File: config.mk
export PLATFORM = ihp-sg13g2
export DESIGN_NAME = uart_regfile_n
export DESIGN_NICKNAME = d
export VERILOG_FILES = /design/src/rtl/uart_regfile_pkg.sv /design/src/rtl/uart_ch_regs.sv /design/src/rtl/uart_regfile_n.sv
export SDC_FILE = /design/constraint.sdc
export NUM_CORES = 1
export LEC_CHECK = 0
export BUFFER_PORTS_ARGS = -buffer_cell sg13g2_buf_2
export CORE_UTILIZATION = 35
export DETAILED_ROUTE_END_ITERATION = 8
export HOLD_SLACK_MARGIN = 0.05
export SLEW_MARGIN = 20
export SYNTH_ARGS = -nofsm -noshare
export SYNTH_HDL_FRONTEND = slang
export SYNTH_SLANG_ARGS = --single-unit
File: constraint.sdc
create_clock -name clk -period 4.3 [get_ports clk]
set_input_delay 0.645 -clock clk [delete_from_list [all_inputs] [get_ports clk]]
set_output_delay 0.645 -clock clk [all_outputs]
set_load 0.1 [all_outputs]
File: src/rtl/uart_regfile_pkg.sv
// Shared register-map constants for the parametrised UART channel register file.
package uart_regfile_pkg;

  // Word offsets inside a channel's four-word window
  localparam logic [1:0] OFS_CR  = 2'd0;
  localparam logic [1:0] OFS_SR  = 2'd1;
  localparam logic [1:0] OFS_TDR = 2'd2;
  localparam logic [1:0] OFS_RDR = 2'd3;

  // Self-clearing CR bits
  localparam int unsigned CR_TX_RESET = 0;
  localparam int unsigned CR_RX_RESET = 1;

  // Interrupt block, relative to the first word past the channel windows
  localparam int unsigned IRQ_PEND_OFS = 0;
  localparam int unsigned IRQ_MASK_OFS = 1;

  localparam logic [31:0] CR_RESET_DEFAULT = 32'h0000_c000;

endpackage

File: src/rtl/uart_ch_regs.sv
// Per-channel CR/TDR storage with self-clearing reset bits and bus access strobes.
module uart_ch_regs
  import uart_regfile_pkg::*;
#(
  parameter int unsigned        DATA_W   = 32,
  parameter logic [DATA_W-1:0]  CR_RESET = DATA_W'(CR_RESET_DEFAULT)
) (
  input  logic              clk,
  input  logic              rst,
  input  logic              sel,
  input  logic [1:0]        ofs,
  input  logic              we,
  input  logic              re,
  input  logic [DATA_W-1:0] wdata,
  output logic [DATA_W-1:0] cr,
  output logic [DATA_W-1:0] tdr,
  output logic              tx_write,
  output logic              rx_read,
  output logic              sr_read
);

  logic [DATA_W-1:0] cr_q, cr_d, tdr_q;
  logic              wr_cr, wr_tdr;

  assign wr_cr  = we & sel & (ofs == OFS_CR);
  assign wr_tdr = we & sel & (ofs == OFS_TDR);

  // Reset bits drop after one cycle; a bus write in the same cycle overrides.
  always_comb begin
    cr_d              = cr_q;
    cr_d[CR_RX_RESET] = 1'b0;
    cr_d[CR_TX_RESET] = 1'b0;
    if (wr_cr) begin
      cr_d = wdata;
    end
  end

  always_ff @(posedge clk) begin
    if (rst) begin
      cr_q  <= CR_RESET;
      tdr_q <= '0;
    end else begin
      cr_q <= cr_d;
      if (wr_tdr) begin
        tdr_q <= wdata;
      end
    end
  end

  assign cr       = cr_q;
  assign tdr      = tdr_q;
  assign tx_write = ~rst & wr_tdr;
  assign rx_read  = ~rst & re & sel & (ofs == OFS_RDR);
  assign sr_read  = ~rst & re & sel & (ofs == OFS_SR);

endmodule

File: src/rtl/uart_regfile_n.sv
// Host register file for NUM_CH UART channels: address decode, registered reads
// and a sticky, maskable, write-one-to-clear interrupt block.
module uart_regfile_n
  import uart_regfile_pkg::*;
#(
  parameter int unsigned       NUM_CH   = 6,
  parameter int unsigned       DATA_W   = 32,
  parameter int unsigned       ADDR_W   = 22,
  parameter int unsigned       EV_W     = 4,
  parameter logic [DATA_W-1:0] CR_RESET = DATA_W'(CR_RESET_DEFAULT)
) (
  input  logic                     clk,
  input  logic                     rst,
  input  logic [ADDR_W-1:0]        addr,
  input  logic                     we,
  input  logic                     re,
  input  logic [DATA_W-1:0]        wdata,
  output logic [DATA_W-1:0]        rdata,
  output logic                     rd_valid,
  output logic                     rd_err,
  output logic [NUM_CH*DATA_W-1:0] cr_o,
  output logic [NUM_CH*DATA_W-1:0] tdr_o,
  input  logic [NUM_CH*DATA_W-1:0] sr_i,
  input  logic [NUM_CH*DATA_W-1:0] rdr_i,
  output logic [NUM_CH-1:0]        tx_write,
  output logic [NUM_CH-1:0]        rx_read,
  output logic [NUM_CH-1:0]        sr_read,
  input  logic [NUM_CH*EV_W-1:0]   ev_i,
  output logic                     irq
);

  localparam int unsigned       EVT       = NUM_CH * EV_W;
  localparam logic [ADDR_W-1:0] PEND_ADDR = ADDR_W'(4 * NUM_CH + IRQ_PEND_OFS);
  localparam logic [ADDR_W-1:0] MASK_ADDR = ADDR_W'(4 * NUM_CH + IRQ_MASK_OFS);

  logic [1:0]        ofs;
  logic [NUM_CH-1:0] sel;
  logic [DATA_W-1:0] rdata_q, rdata_d;
  logic              rd_valid_q, rd_err_q, rd_err_d;
  logic [EVT-1:0]    pend_q, pend_d;
  logic [DATA_W-1:0] mask_q;
  logic              irq_q;

  assign ofs = addr[1:0];

  for (genvar n = 0; n < NUM_CH; n++) begin : g_ch
    assign sel[n] = (addr[ADDR_W-1:2] == (ADDR_W-2)'(n));

    uart_ch_regs #(
      .DATA_W   (DATA_W),
      .CR_RESET (CR_RESET)
    ) u_ch (
      .clk      (clk),
      .rst      (rst),
      .sel      (sel[n]),
      .ofs      (ofs),
      .we       (we),
      .re       (re),
      .wdata    (wdata),
      .cr       (cr_o[n*DATA_W +: DATA_W]),
      .tdr      (tdr_o[n*DATA_W +: DATA_W]),
      .tx_write (tx_write[n]),
      .rx_read  (rx_read[n]),
      .sr_read  (sr_read[n])
    );
  end

  // Read mux samples pre-write state; rdata holds when no read is issued.
  always_comb begin
    rdata_d  = rdata_q;
    rd_err_d = 1'b0;
    if (re) begin
      rdata_d  = '0;
      rd_err_d = 1'b1;
      for (int n = 0; n < NUM_CH; n++) begin
        if (sel[n]) begin
          rd_err_d = 1'b0;
          case (ofs)
            OFS_CR:  rdata_d = cr_o[n*DATA_W +: DATA_W];
            OFS_SR:  rdata_d = sr_i[n*DATA_W +: DATA_W];
            OFS_TDR: rdata_d = tdr_o[n*DATA_W +: DATA_W];
            default: rdata_d = rdr_i[n*DATA_W +: DATA_W];
          endcase
        end
      end
      if (addr == PEND_ADDR) begin
        rdata_d  = DATA_W'(pend_q);
        rd_err_d = 1'b0;
      end
      if (addr == MASK_ADDR) begin
        rdata_d  = mask_q;
        rd_err_d = 1'b0;
      end
    end
  end

  // New events beat a same-cycle clear of the same bit.
  always_comb begin
    pend_d = pend_q;
    if (we && addr == PEND_ADDR) begin
      pend_d = pend_q & ~wdata[EVT-1:0];
    end
    pend_d = pend_d | ev_i;
  end

  always_ff @(posedge clk) begin
    if (rst) begin
      rdata_q    <= '0;
      rd_valid_q <= 1'b0;
      rd_err_q   <= 1'b0;
      pend_q     <= '0;
      mask_q     <= '0;
      irq_q      <= 1'b0;
    end else begin
      rdata_q    <= rdata_d;
      rd_valid_q <= re;
      rd_err_q   <= rd_err_d;
      pend_q     <= pend_d;
      irq_q      <= |(pend_q & mask_q[EVT-1:0]);
      if (we && addr == MASK_ADDR) begin
        mask_q <= wdata;
      end
    end
  end

  assign rdata    = rdata_q;
  assign rd_valid = rd_valid_q;
  assign rd_err   = rd_err_q;
  assign irq      = irq_q;

endmodule
File: ihp-sg13g2_excerpts/config.mk
# Excerpt of ihp-sg13g2/config.mk
# The design's config.mk overrides what is set with ?=.
export DONT_USE_CELLS += \
sg13g2_lgcp_1 \
sg13g2_sighold \
sg13g2_slgcp_1 \
sg13g2_dfrbp_2
export MIN_ROUTING_LAYER    ?= Metal2
export MAX_ROUTING_LAYER    ?= Metal5
File: ihp-sg13g2_excerpts/tech.lef
# Excerpt of ihp-sg13g2/lef/sg13g2_tech.lef
LAYER Metal2
  TYPE ROUTING ;
  DIRECTION VERTICAL ;
  PITCH 0.48 ;
  WIDTH 0.20 ;
END Metal2
LAYER Metal3
  TYPE ROUTING ;
  DIRECTION HORIZONTAL ;
  PITCH 0.42 ;
  WIDTH 0.20 ;
END Metal3
LAYER Metal4
  TYPE ROUTING ;
  DIRECTION VERTICAL ;
  PITCH 0.48 ;
  WIDTH 0.20 ;
END Metal4
LAYER Metal5
  TYPE ROUTING ;
  DIRECTION HORIZONTAL ;
  PITCH 0.42 ;
  WIDTH 0.20 ;
END Metal5
# Excerpt of ihp-sg13g2/lef/sg13g2_stdcell.lef
SITE CoreSite
  CLASS CORE ;
  SIZE 0.48 BY 3.78 ;
END CoreSite
File: ihp-sg13g2_excerpts/setRC.tcl
# Excerpt of ihp-sg13g2/setRC.tcl
# Resistance in kohm and capacitance in pF, per um of wire. Final timing uses extracted values instead.
set_layer_rc -layer Metal2 -resistance 2.53519E-03 -capacitance 1.69121E-04
set_layer_rc -layer Metal3 -resistance 1.54329E-03 -capacitance 1.82832E-04
set_layer_rc -layer Metal4 -resistance 6.31424E-04 -capacitance 1.66454E-04
set_layer_rc -layer Metal5 -resistance 6.84051E-04 -capacitance 8.57431E-05
set_wire_rc -signal -resistance 2.07259E-03 -capacitance 1.73072E-04
set_wire_rc -clock -resistance 2.48603E-03 -capacitance 1.44812E-04
File: ihp-sg13g2_excerpts/cells.lib
/* Parts of the Liberty data used for synthesis and timing (excerpt, values as in the source). It
   holds, for a selection of cell families, the type with the most total area after synthesis (run
   1). Some cells of the worst setup path after synthesis (run 1) are included. Delay tables are
   given for some arcs of that path, cut to the rows and columns near its slews and loads.
   Everything else is left out. */
/* ihp-sg13g2/lib/sg13g2_stdcell_typ_1p20V_25C.lib */
library (sg13g2_stdcell_typ_1p20V_25C) {
  delay_model : table_lookup;
  capacitive_load_unit (1,pf);
  leakage_power_unit : "1pW";
  time_unit : "1ns";
  voltage_unit : "1V";
  nom_temperature : 25;
  nom_voltage : 1.2;
  operating_conditions (sg13g2_stdcell_typ_1p20V_25C) {
    process : 1;
    temperature : 25;
    voltage : 1.2;
  }
  lu_table_template (TIMING_DELAY_7x7ds1) {
    variable_1 : input_net_transition;
    variable_2 : total_output_net_capacitance;
  }
  cell (sg13g2_a21oi_1) {
    area : 9.072;
    cell_leakage_power : 114.477;
    pin (Y) {
      direction : "output";
      function : "!((A1*A2)+B1)";
      max_capacitance : 0.3;
    }
    pin (A1) {
      direction : "input";
      capacitance : 0.00301392;
    }
    pin (A2) {
      direction : "input";
      capacitance : 0.00304949;
    }
    pin (B1) {
      direction : "input";
      capacitance : 0.00287829;
    }
  }
  cell (sg13g2_and2_1) {
    area : 9.072;
    pin (X) {
      direction : "output";
      function : "(A*B)";
      max_capacitance : 0.3;
      timing () {
        related_pin : "B";
        timing_sense : positive_unate;
        timing_type : combinational;
        cell_rise (TIMING_DELAY_7x7ds1) {
          index_1 ("0.0186, 0.0966");
          index_2 ("0.001, 0.0234, 0.039");
          values ( \
            "0.0708644, 0.139707, 0.183297", \
            "0.101782, 0.171414, 0.21506" \
          );
        }
      }
    }
    pin (A) {
      direction : "input";
      capacitance : 0.00254256;
    }
    pin (B) {
      direction : "input";
      capacitance : 0.00253612;
    }
  }
  cell (sg13g2_buf_1) {
    area : 7.2576;
    cell_leakage_power : 110.317;
    pin (X) {
      direction : "output";
      function : "A";
      max_capacitance : 0.3;
    }
    pin (A) {
      direction : "input";
      capacitance : 0.00226339;
    }
  }
  cell (sg13g2_buf_4) {
    area : 14.5152;
    pin (X) {
      direction : "output";
      function : "A";
      max_capacitance : 1.2;
      timing () {
        related_pin : "A";
        timing_sense : positive_unate;
        timing_type : combinational;
        cell_fall (TIMING_DELAY_7x7ds1) {
          index_1 ("0.0186, 0.0966, 0.174");
          index_2 ("0.001, 0.0936");
          values ( \
            "0.0624446, 0.126646", \
            "0.0998451, 0.165055", \
            "0.124525, 0.191821" \
          );
        }
      }
    }
    pin (A) {
      direction : "input";
      capacitance : 0.00370215;
    }
  }
  cell (sg13g2_buf_8) {
    area : 23.5872;
    pin (X) {
      direction : "output";
      function : "A";
      max_capacitance : 2.4;
      timing () {
        related_pin : "A";
        timing_sense : positive_unate;
        timing_type : combinational;
        cell_rise (TIMING_DELAY_7x7ds1) {
          index_1 ("0.0186, 0.0966, 0.174");
          index_2 ("0.001, 0.1872");
          values ( \
            "0.0558704, 0.128711", \
            "0.0936785, 0.167695", \
            "0.118276, 0.194256" \
          );
        }
      }
    }
    pin (A) {
      direction : "input";
      capacitance : 0.00856578;
    }
  }
  cell (sg13g2_dfrbpq_1) {
    area : 48.9888;
    cell_leakage_power : 510.516;
    pin (Q) {
      direction : "output";
      function : "IQ";
      max_capacitance : 0.3;
    }
    pin (CLK) {
      direction : "input";
      capacitance : 0.00276968;
    }
    pin (D) {
      direction : "input";
      capacitance : 0.00141962;
    }
    pin (RESET_B) {
      direction : "input";
      capacitance : 0.00508666;
    }
    ff (IQ,IQN) {
      clear : "RESET_B'";
      clocked_on : "CLK";
      next_state : "D";
    }
  }
  cell (sg13g2_mux4_1) {
    area : 38.1024;
    cell_leakage_power : 464.975;
    pin (X) {
      direction : "output";
      function : "(A0*(!S0*!S1))+(A1*(S0*!S1))+(A2*(!S0*S1))+(A3*(S0*S1))";
      max_capacitance : 0.3;
    }
    pin (A0) {
      direction : "input";
      capacitance : 0.0027824;
    }
    pin (A1) {
      direction : "input";
      capacitance : 0.00275974;
    }
    pin (A2) {
      direction : "input";
      capacitance : 0.00278105;
    }
    pin (A3) {
      direction : "input";
      capacitance : 0.00284281;
    }
    pin (S0) {
      direction : "input";
      capacitance : 0.00824878;
    }
    pin (S1) {
      direction : "input";
      capacitance : 0.00501805;
    }
  }
  cell (sg13g2_nand2_1) {
    area : 7.2576;
    cell_leakage_power : 81.2456;
    pin (Y) {
      direction : "output";
      function : "!(A*B)";
      max_capacitance : 0.3;
    }
    pin (A) {
      direction : "input";
      capacitance : 0.00288593;
    }
    pin (B) {
      direction : "input";
      capacitance : 0.00297812;
    }
  }
  cell (sg13g2_nand4_1) {
    area : 10.8864;
    pin (Y) {
      direction : "output";
      function : "!(A*B*C*D)";
      max_capacitance : 0.3;
      timing () {
        related_pin : "C";
        timing_sense : negative_unate;
        timing_type : combinational;
        cell_fall (TIMING_DELAY_7x7ds1) {
          index_1 ("0.0966, 0.174, 0.3294");
          index_2 ("0.001, 0.0234");
          values ( \
            "0.10484, 0.287102", \
            "0.122763, 0.31317", \
            "0.149237, 0.359991" \
          );
        }
      }
    }
    pin (A) {
      direction : "input";
      capacitance : 0.00287103;
    }
    pin (B) {
      direction : "input";
      capacitance : 0.00301034;
    }
    pin (C) {
      direction : "input";
      capacitance : 0.00302907;
    }
    pin (D) {
      direction : "input";
      capacitance : 0.00299934;
    }
  }
  cell (sg13g2_nor3_2) {
    area : 16.3296;
    pin (Y) {
      direction : "output";
      function : "!(A+B+C)";
      max_capacitance : 0.6;
      timing () {
        related_pin : "B";
        timing_sense : negative_unate;
        timing_type : combinational;
        cell_rise (TIMING_DELAY_7x7ds1) {
          index_1 ("0.0186, 0.0966");
          index_2 ("0.001, 0.0468");
          values ( \
            "0.0646975, 0.269395", \
            "0.0892436, 0.298488" \
          );
        }
      }
    }
    pin (A) {
      direction : "input";
      capacitance : 0.00575969;
    }
    pin (B) {
      direction : "input";
      capacitance : 0.0057518;
    }
    pin (C) {
      direction : "input";
      capacitance : 0.00557185;
    }
  }
  cell (sg13g2_nor4_2) {
    area : 21.7728;
    pin (Y) {
      direction : "output";
      function : "!(A+B+C+D)";
      max_capacitance : 0.6;
      timing () {
        related_pin : "A";
        timing_sense : negative_unate;
        timing_type : combinational;
        cell_rise (TIMING_DELAY_7x7ds1) {
          index_1 ("0.0186, 0.0966");
          index_2 ("0.001, 0.0468, 0.078");
          values ( \
            "0.111204, 0.386114, 0.570494", \
            "0.13666, 0.41212, 0.597162" \
          );
        }
      }
    }
    pin (A) {
      direction : "input";
      capacitance : 0.00575888;
    }
    pin (B) {
      direction : "input";
      capacitance : 0.00571716;
    }
    pin (C) {
      direction : "input";
      capacitance : 0.00567206;
    }
    pin (D) {
      direction : "input";
      capacitance : 0.00553397;
    }
  }
}
# The excerpt's cells in the synthesized netlist (run 1)
[synth_cell_usage] cell_type="dfrbpq_1" n=475 total_area_um2=23269.7
[synth_cell_usage] cell_type="mux4_1" n=192 total_area_um2=7315.7
[synth_cell_usage] cell_type="a21oi_1" n=417 total_area_um2=3783.0
[synth_cell_usage] cell_type="nand2_1" n=457 total_area_um2=3316.7
[synth_cell_usage] cell_type="buf_1" n=190 total_area_um2=1378.9
[synth_cell_usage] cell_type="buf_8" n=52 total_area_um2=1226.5
[synth_cell_usage] cell_type="buf_4" n=45 total_area_um2=653.2
[synth_cell_usage] cell_type="nand4_1" n=56 total_area_um2=609.6
[synth_cell_usage] cell_type="nor3_2" n=7 total_area_um2=114.3
[synth_cell_usage] cell_type="nor4_2" n=5 total_area_um2=108.9
[synth_cell_usage] cell_type="and2_1" n=4 total_area_um2=36.3
[synth_cell_usage] cell_type="other types (19)" n=987 total_area_um2=9307.4
[synth_cell_usage] cell_type="all cells" n=2887 total_area_um2=51120.3

# Slew, load and delay along the worst setup path after synthesis (run 1)
# OpenSTA, ideal clock, no wires.
[synth_path_start] path_type="input to output" port_arrival_ns=0.6450
[synth_arcs] cell_type="nor4_2" arc="A->Y" edges="fall->rise" in_slew_ns=0.0000 load_pF=0.0176 cell_delay_ns=0.2049 out_arrival_ns=0.8499
[synth_arcs] cell_type="nand4_1" arc="C->Y" edges="rise->fall" in_slew_ns=0.2063 load_pF=0.0036 cell_delay_ns=0.1504 out_arrival_ns=1.0003
[synth_arcs] cell_type="buf_4" arc="A->X" edges="fall->fall" in_slew_ns=0.1043 load_pF=0.0256 cell_delay_ns=0.1197 out_arrival_ns=1.1200
[synth_arcs] cell_type="buf_16" arc="A->X" edges="fall->fall" in_slew_ns=0.0369 load_pF=0.0345 cell_delay_ns=0.0778 out_arrival_ns=1.1978
[synth_arcs] cell_type="nor3_2" arc="B->Y" edges="fall->rise" in_slew_ns=0.0230 load_pF=0.0114 cell_delay_ns=0.1125 out_arrival_ns=1.3103
[synth_arcs] cell_type="buf_8" arc="A->X" edges="rise->rise" in_slew_ns=0.1226 load_pF=0.0635 cell_delay_ns=0.1270 out_arrival_ns=1.4373
[synth_arcs] cell_type="buf_8" arc="A->X" edges="rise->rise" in_slew_ns=0.0484 load_pF=0.0562 cell_delay_ns=0.0920 out_arrival_ns=1.5293
[synth_arcs] cell_type="and2_1" arc="B->X" edges="rise->rise" in_slew_ns=0.0422 load_pF=0.0023 cell_delay_ns=0.0842 out_arrival_ns=1.6135
[synth_arcs] cell_type="buf_1" arc="A->X" edges="rise->rise" in_slew_ns=0.0278 load_pF=0.1000 cell_delay_ns=0.3327 out_arrival_ns=1.9462
[synth_path_end] arrival_time_ns=1.9462 t_required_ns=3.6550 setup_slack_ns=1.7088

==> results by group, run 1 <==
Outcome
  – Status: complete, but fails checks
  – Failing checks: max-fanout violations

Final layout
  – Area occupied by registers: 23300 um^2
  – Area of the multi-input gates: roughly 23000 um^2
  – Layout area overhead: 28.8%
  – Diode count: 0
  – # fillers: 8721
  – Fin nets: slightly below 5000
  – Ratio of cells with drive above 1 in the final layout: between 20% and 30%
  – Post-layout util: 45.6%

Route
  – DRT iter0 DRCs: roughly 2000
  – Via Count: approximately 27000
  – Drt pass-1 iters: 5
  – Post-route ant nets: 0
  – Routed WL per cell: about 42 um
  – DRC: 0
  – Vias per cell: 6.07
  – Drt total wl: 183000 um

Clocking
  – Clock transition at path regs: 0.03 ns
  – Post-CTS setup buffers: 0
  – Clock buffer depth: 3
  – TritonCTS buffer count: between 70 and 80
  – Root Buffer: buf_16
  – Number of H-tree levels: 4
  – CTS Hold Buffers Added: 0
  – CTS tree: built
  – Clk sink count: 475
  – Worst-Skew Late Latency: 0.33 ns
  – Post-CTS Resized: 0

Global routing
  – Initial antenna violation count: 1
  – Total track usage: between 10% and 20%
  – Global route overflow: 0
  – Vias in the first global route: roughly 27000
  – First-pass GRT wire length: ~250000 um
  – Largest net degree at the start of global routing: 17

Worst setup path
  – WP buf/inv: 3
  – CP Data Arrival Time: roughly 2.5 ns
  – Crit end category: output port
  – Reg2reg end: rdata[9]$_SDFFE_PP0P_
  – Largest fanout on the critical path: 7
  – Family with the most delay on the worst path: simple AND/OR/NAND/NOR gates
  – FF-to-FF path depth: 5
  – Crit-path cells: buf_2, nor4_1, buf_1, nand4_1, nor2_1, nor2b_1, buf_16
  – RR Startpoint: g_ch[5].u_ch.tdr[9]$_SDFFE_PP0P_
  – Worst path required time: between 3 and 4 ns
  – Slowest CP cell: nor4_1
  – Worst Setup Path Type: input port to output port
  – Max stage delay on crit path: 0.55 ns
  – Startpoint Class: input port
  – R2R Setup Slk: 2.98 ns

Timing
  – Clock Skews: roughly 0.0062 ns
  – Minimum clock period: approximately 3.2 ns
  – Setup TNS: 0 ns
  – Setup violators final: 0
  – RSZ-0062 raised after global routing: no
  – Hold Violations, Final: 0
  – Slew Limit Fails: 0
  – Final period util: ~74%
  – Fmax: between 0.3 and 0.4 GHz
  – Slew @ Worst Pin: around 0.64 ns
  – Slew margin rel.: around three quarters
  – Max-fanout violation count: 1

Power
  – Total power: 11.1 mW
  – Cell Pwr Density: roughly 170 nW/um^2
  – IR drop worst, VDD: roughly 7.6 mV
  – Leak Pwr: about 5200 nW

Yosys
  – Seq/Total Area, Yosys: a little under half
  – Multiplexer share of the synthesized area: between 10% and 20%
  – Post-Syn Instances: between 2000 and 3000
  – Largest family of logic cells by synthesized area: simple AND/OR/NAND/NOR gates
  – Cell variety after synth: 30
  – Synth Area per Inst: approximately 18 um^2
  – FF+latch count, synth: 475
  – Post-synthesis xor/xnor area fraction: 0%
  – Ys Warns: 1
  – Post-synthesis compound-gate area fraction: around 10%
  – Simple-Gate Fraction of Synth Area: approximately a fifth
  – Post-synthesis cell area: between 50000 and 60000 um^2

Die
  – Die area: between 150000 and 200000 um^2
  – IO Count: around 900
  – Die height: ~420 um
  – TAP cells: 0
  – FP Rows: 100
  – Initial Util: between 30 and 40%
  – Die width: 417 um
  – Area of the core: about 140000 um^2

Worst hold path
  – Min-delay src: mask_q[26]$_SDFFE_PP0P_
  – Worst hold path class: flop to flop
  – Min-Delay Endpoint: mask_q[26]$_SDFFE_PP0P_
  – Worst Hold Path Cells: 2

Placed design
  – DP HPWL: ~160000 um
  – Port-buffer cells: approximately 900
  – Gpl congestion: roughly 0.62

Job
  – Max Cap Viol: 0
==> power breakdown <==
| group | total (mW) | switching, mW | internal [mW] |
|---|---|---|---|
| Combinational | 0.839 | 0.476 | 0.362 |
| Sequential | 6.02 | 0.0162 | 6.00 |
| Clock | 4.21 | 1.43 | 2.77 |
==> sequential cells by signal, indices dropped and copies added (netlist names) <==
register / flops
g_ch.u_ch.cr: 192
irq: 1
rd_err: 1
mask_q: 32
rdata: 32
pend_q: 24
rd_valid: 1
g_ch.u_ch.tdr: 192
==> final cells by class <==
cell class | instances | area share, %
tie cells | 475 | 5.24
clock buffers | 82 | 5.65
inverters | 123 | 1.02
repair buffers | 1308 | 17.4
flip-flops and latches | 475 | 35.3
multi-input cells | 1935 | 35.3
==> cells by family after synthesis <==
family          count (synthesis)
buf+inv                       476
mux                           216
flops                         475
compound gates                541
other cells                     1
simple gates                 1178
==> cell usage after synthesis (all sizes together) <==
| master | number | area (um^2) |
|---|---|---|
| nand2 | 478 | 3550 |
| dfrbpq | 475 | 23300 |
| a21oi | 448 | 4230 |
| buf | 353 | 3930 |
| nand2b | 342 | 3100 |
| mux4 | 192 | 7320 |
| nor3 | 140 | 1320 |
| inv | 123 | 670 |
| o21ai | 57 | 517 |
| nand4 | 56 | 610 |
| nor4 | 52 | 621 |
| nor2 | 39 | 287 |
| and3 | 34 | 432 |
| a221oi | 24 | 348 |
| mux2 | 24 | 435 |
| nand3 | 18 | 163 |
| nor2b | 13 | 118 |
| a22oi | 12 | 130 |
| and2 | 4 | 36.3 |
| and4 | 2 | 29.0 |
| tiehi | 1 | 7.26 |
==> worst register-to-register path: cells and delay by family (launching register included) <==
| family | cells | stage delay (ns) |
|---|---|---|
| AOI/OAI and AO/OA | 1 | 0.15 |
| buffers and inverters | 1 | 0.06 |
| DFF | 1 | 0.21 |
| muxes | 1 | 0.27 |
| and+or+nand+nor | 2 | 0.51 |
==> worst max-delay path by stage <==
stage	startpoint	endpoint	slack, ns	cells after the start
final	addr[20]	rx_read[3]	1.14	7
after global routing	addr[20]	rx_read[3]	1.02	7
after CTS	addr[20]	rx_read[3]	1.14	7
after detailed placement	addr[1]	rdata[2]$_SDFFE_PP0P_	1.05	10
after global placement	addr[1]	rdata[2]$_SDFFE_PP0P_	1.07	10
after floorplan	addr[8]	tx_write[0]	1.71	9
==> cell usage in the layout, fill, tap and decap left out, types with 12 or more instances in the layout <==
cell type	instances
nor4_1	47
buf_2	904
o21ai_1	57
mux2_1	24
dfrbpq_1	475
mux4_1	192
a221oi_1	24
a22oi_1	12
nor3_1	133
nand2_2	21
buf_16	90
nand2_1	457
nor2b_1	13
tiehi	475
inv_1	123
a21oi_2	31
a21oi_1	417
nand2b_1	342
and3_1	34
nor2_1	38
nand3_1	18
nand4_1	56
buf_1	392
==> through the flow <==
step	std cells	hold WS, ns	worst slack, ns	area (um^2)
2_1_floorplan	3361	0.273	1.71	54600
3_3_place_gp	4316	0.287	1.07	62100
3_5_place_dp	4316	0.290	1.05	62100
4_1_cts	4398	0.298	1.14	65800
5_1_grt	4398	0.313	1.02	65800
6_report	4398	0.298	1.14	65800
==> routing by layer <==
layer / share of wire [%] / routed length (um) / track usage, %
Metal5: 0.15 / 278 / 0.0314
Metal4: 4.1 / 7460 / 0.424
Metal3: 48 / 88400 / 23.2
Metal2: 48 / 87300 / 29.4
(Power assumes the default switching activity.)
==> inputs of run 2 (changes only) <==
clock period = 3.25 ns   (was 4.3 ns; I/O delays follow)
==> results by group, run 2 (synthesis gave the netlist of run 1 again) <==
Clocking
  – Clock transition at path regs: 0.02 ns (about the same)
  – Post-CTS Resized: 0 (unchanged)
  – Clk sink count: 475 (unchanged)
  – Post-CTS setup buffers: 0 (unchanged)
  – CTS tree: built
  – Worst-Skew Late Latency: 0.34 ns (about the same)
  – Root Buffer: buf_16
  – Number of H-tree levels: 4 (unchanged)
  – TritonCTS buffer count: 77 (unchanged)
  – Clock buffer depth: 3 (unchanged)
  – CTS Hold Buffers Added: 0 (unchanged)

Worst hold path
  – Worst hold path class: flop to flop

Timing
  – Slew Limit Fails: 0 (unchanged)
  – Final WS setup: 0.153 ns (-0.983 ns)
  – Slew margin rel.: 72.3% (-2.1 points)
  – Minimum clock period: between 3 and 4 ns
  – Max-fanout violation count: 1 (unchanged)
  – Hold Violations, Final: 0 (unchanged)
  – Setup violators final: 0 (unchanged)
  – Final period util: roughly 95%
  – Clock Skews: 0.00972 ns (+0.00352 ns)
  – Slew @ Worst Pin: 0.695 ns (+0.0517 ns)
  – Fmax: approximately 0.32 GHz
  – RSZ-0062 raised after global routing: no
  – Setup TNS: 0 ns (unchanged)

Worst setup path
  – Crit path from: addr[20]
  – Reg2reg end: rdata[15]$_SDFFE_PP0P_
  – R2R Setup Slk: 2.04 ns (-0.94 ns)
  – CP Data Arrival Time: 2.61 ns (+0.09 ns)
  – Crit path capture: sr_read[1]
  – Crit-path cells: buf_2, nor4_1, buf_1, nand3_1, nor2_1, nor2b_1, buf_16
  – Startpoint Class: input port
  – Largest fanout on the critical path: 8 (+1)
  – Max stage delay on crit path: 0.58 ns (+0.03 ns)
  – FF-to-FF path depth: 4 (-1)
  – RR Startpoint: g_ch[4].u_ch.cr[15]$_SDFFE_PP1P_
  – Worst Setup Path Type: input port to output port
  – Critical path depth: 7 (unchanged)
  – Crit end category: output port
  – Slowest CP cell: nor4_1
  – Worst path required time: 2.76 ns (-0.89 ns)
  – WP buf/inv: 3 (unchanged)
  – Family with the most delay on the worst path: simple AND/OR/NAND/NOR gates

Placed design
  – Port-buffer cells: 902 (unchanged)
  – DP HPWL: 156000 um (about the same)
  – Dpl ws: 0.255 ns (-0.791 ns)
  – Gpl congestion: 0.618 (-0.50%)
  – Placed Cells: 4351 (+0.81%)
  – Placed inst area: 62800 um^2 (+1.2%)

Global routing
  – Global-route Metal4 utilization: 0.448% (+0.024 points)
  – Gr busiest metal: Metal2
  – Largest net degree at the start of global routing: 17 (unchanged)
  – Total track usage: 13.2% (+0.018 points)
  – First-pass GRT wire length: 248000 um (+0.27%)
  – Metal3 Use GR: 23.3% (+0.087 points)
  – Vias in the first global route: 27000 (+0.84%)
  – Initial antenna violation count: 0 (-1)
  – Global route overflow: 0 (unchanged)
  – GRT Metal2 Usage: 29.3% (-0.086 points)

Route
  – Vias per cell: 6.06 (-0.13%)
  – Post-route ant nets: 0 (unchanged)
  – Via Count: 26900 (+0.66%)
  – DRC: 0 (unchanged)
  – DRT iter0 DRCs: 2173 (+8.3%)
  – Drt total wl: 184000 um (+0.14%)
  – Routed WL per cell: 41.4 um (-0.65%)
  – Drt pass-1 iters: 5 (unchanged)

Final layout
  – Layout area overhead: 30.2%
  – Commonest non-fill, non-tap cell in the layout: buf_2
  – Post-route non-filler standard cell count: 4433 (+0.80%)
  – Ratio of cells with drive above 1 in the final layout: 24.7% (+0.53 points)
  – Fin nets: 4896 (+0.72%)
  – Final Instance Area: 66600 um^2 (+1.1%)
  – Most frequent cells in the layout: 920 x buf_2, 475 x dfrbpq_1, 475 x tiehi
  – # fillers: 8574 (-1.7%)
  – Diode count: 0 (unchanged)
  – Area occupied by registers: 23300 um^2 (unchanged)
  – Area of the multi-input gates: 23200 um^2 (unchanged)

Die
  – Area of the core: 144000 um^2 (unchanged)
  – Die area: 174000 um^2 (unchanged)
  – Initial Util: 35.4% (unchanged)
  – FP Rows: 100 (unchanged)
  – TAP cells: 0 (unchanged)
  – IO Count: 903 (unchanged)
  – Die width: 417 um (unchanged)
  – Die height: 417 um (unchanged)

Job
  – Max Cap Viol: 0 (unchanged)

Power
  – Cell Pwr Density: 220 nW/um^2 (+31%)
  – IR drop worst, VDD: 10.1 mV (+34%)
  – Leak Pwr: 5220 nW (about the same)

Outcome
  – Status: complete, but fails checks
  – Failing checks: max-fanout violations
-- run 2: worst min-delay path by stage --
| stage | from | to | slack, ns | cells after the start |
|---|---|---|---|---|
| 3_5_place_dp | mask_q[25]$_SDFFE_PP0P_ | mask_q[25]$_SDFFE_PP0P_ | 0.29 | 2 |
| 2_1_floorplan | mask_q[24]$_SDFFE_PP0P_ | mask_q[24]$_SDFFE_PP0P_ | 0.27 | 2 |
| 4_1_cts | ev_i[10] | pend_q[10]$_SDFF_PP0_ | 0.25 | 3 |
| 3_3_place_gp | mask_q[28]$_SDFFE_PP0P_ | mask_q[28]$_SDFFE_PP0P_ | 0.28 | 2 |
| 6_report | mask_q[25]$_SDFFE_PP0P_ | mask_q[25]$_SDFFE_PP0P_ | 0.30 | 2 |
| 5_1_grt | ev_i[10] | pend_q[10]$_SDFF_PP0_ | 0.24 | 3 |
-- run 2: area by class of cell --
type                    instances  area share (%)
repair buffers               1343            18.4
tie cells                     475            5.18
flip-flops and latches        475            35.0
multi-input cells            1935            34.9
inverters                     123            1.01
clock buffers                  82            5.59
-- run 2: stage by stage --
| step | util [%] | power, mW | hold WS [ns] |
|---|---|---|---|
| floorplan | - | 8.65 | 0.273 |
| global placement | 43.6 | 9.13 | 0.283 |
| detailed placement | 43.6 | 9.13 | 0.290 |
| CTS | 46.1 | 14.7 | 0.254 |
| global route | 46.1 | 15.0 | 0.241 |
| finish | 46.1 | 14.7 | 0.296 |
-- run 2: metal layers --
metal | vias to the layer above | wire length, um | share of wire [%]
Metal5 | - | 329 | 0.18
Metal4 | 12 | 7350 | 4.0
Metal3 | 842 | 89000 | 48
Metal2 | 12800 | 87000 | 47
Metal1 | 13200 | - | -
-- run 2: tightest hold or removal path, delay by kind of cell, from the launching register on --
kind               cells  cell delay [ns]
and+or+nand+nor        1             0.03
DFF                    1             0.17
AOI/OAI and AO/OA      1             0.05
-- run 2: power breakdown --
group | internal (mW) | total (mW) | switching [mW]
logic | 0.483 | 1.12 | 0.637
clock network | 3.66 | 5.60 | 1.93
registers | 7.94 | 7.96 | 0.0219
total | 12.1 | 14.7 | 2.59
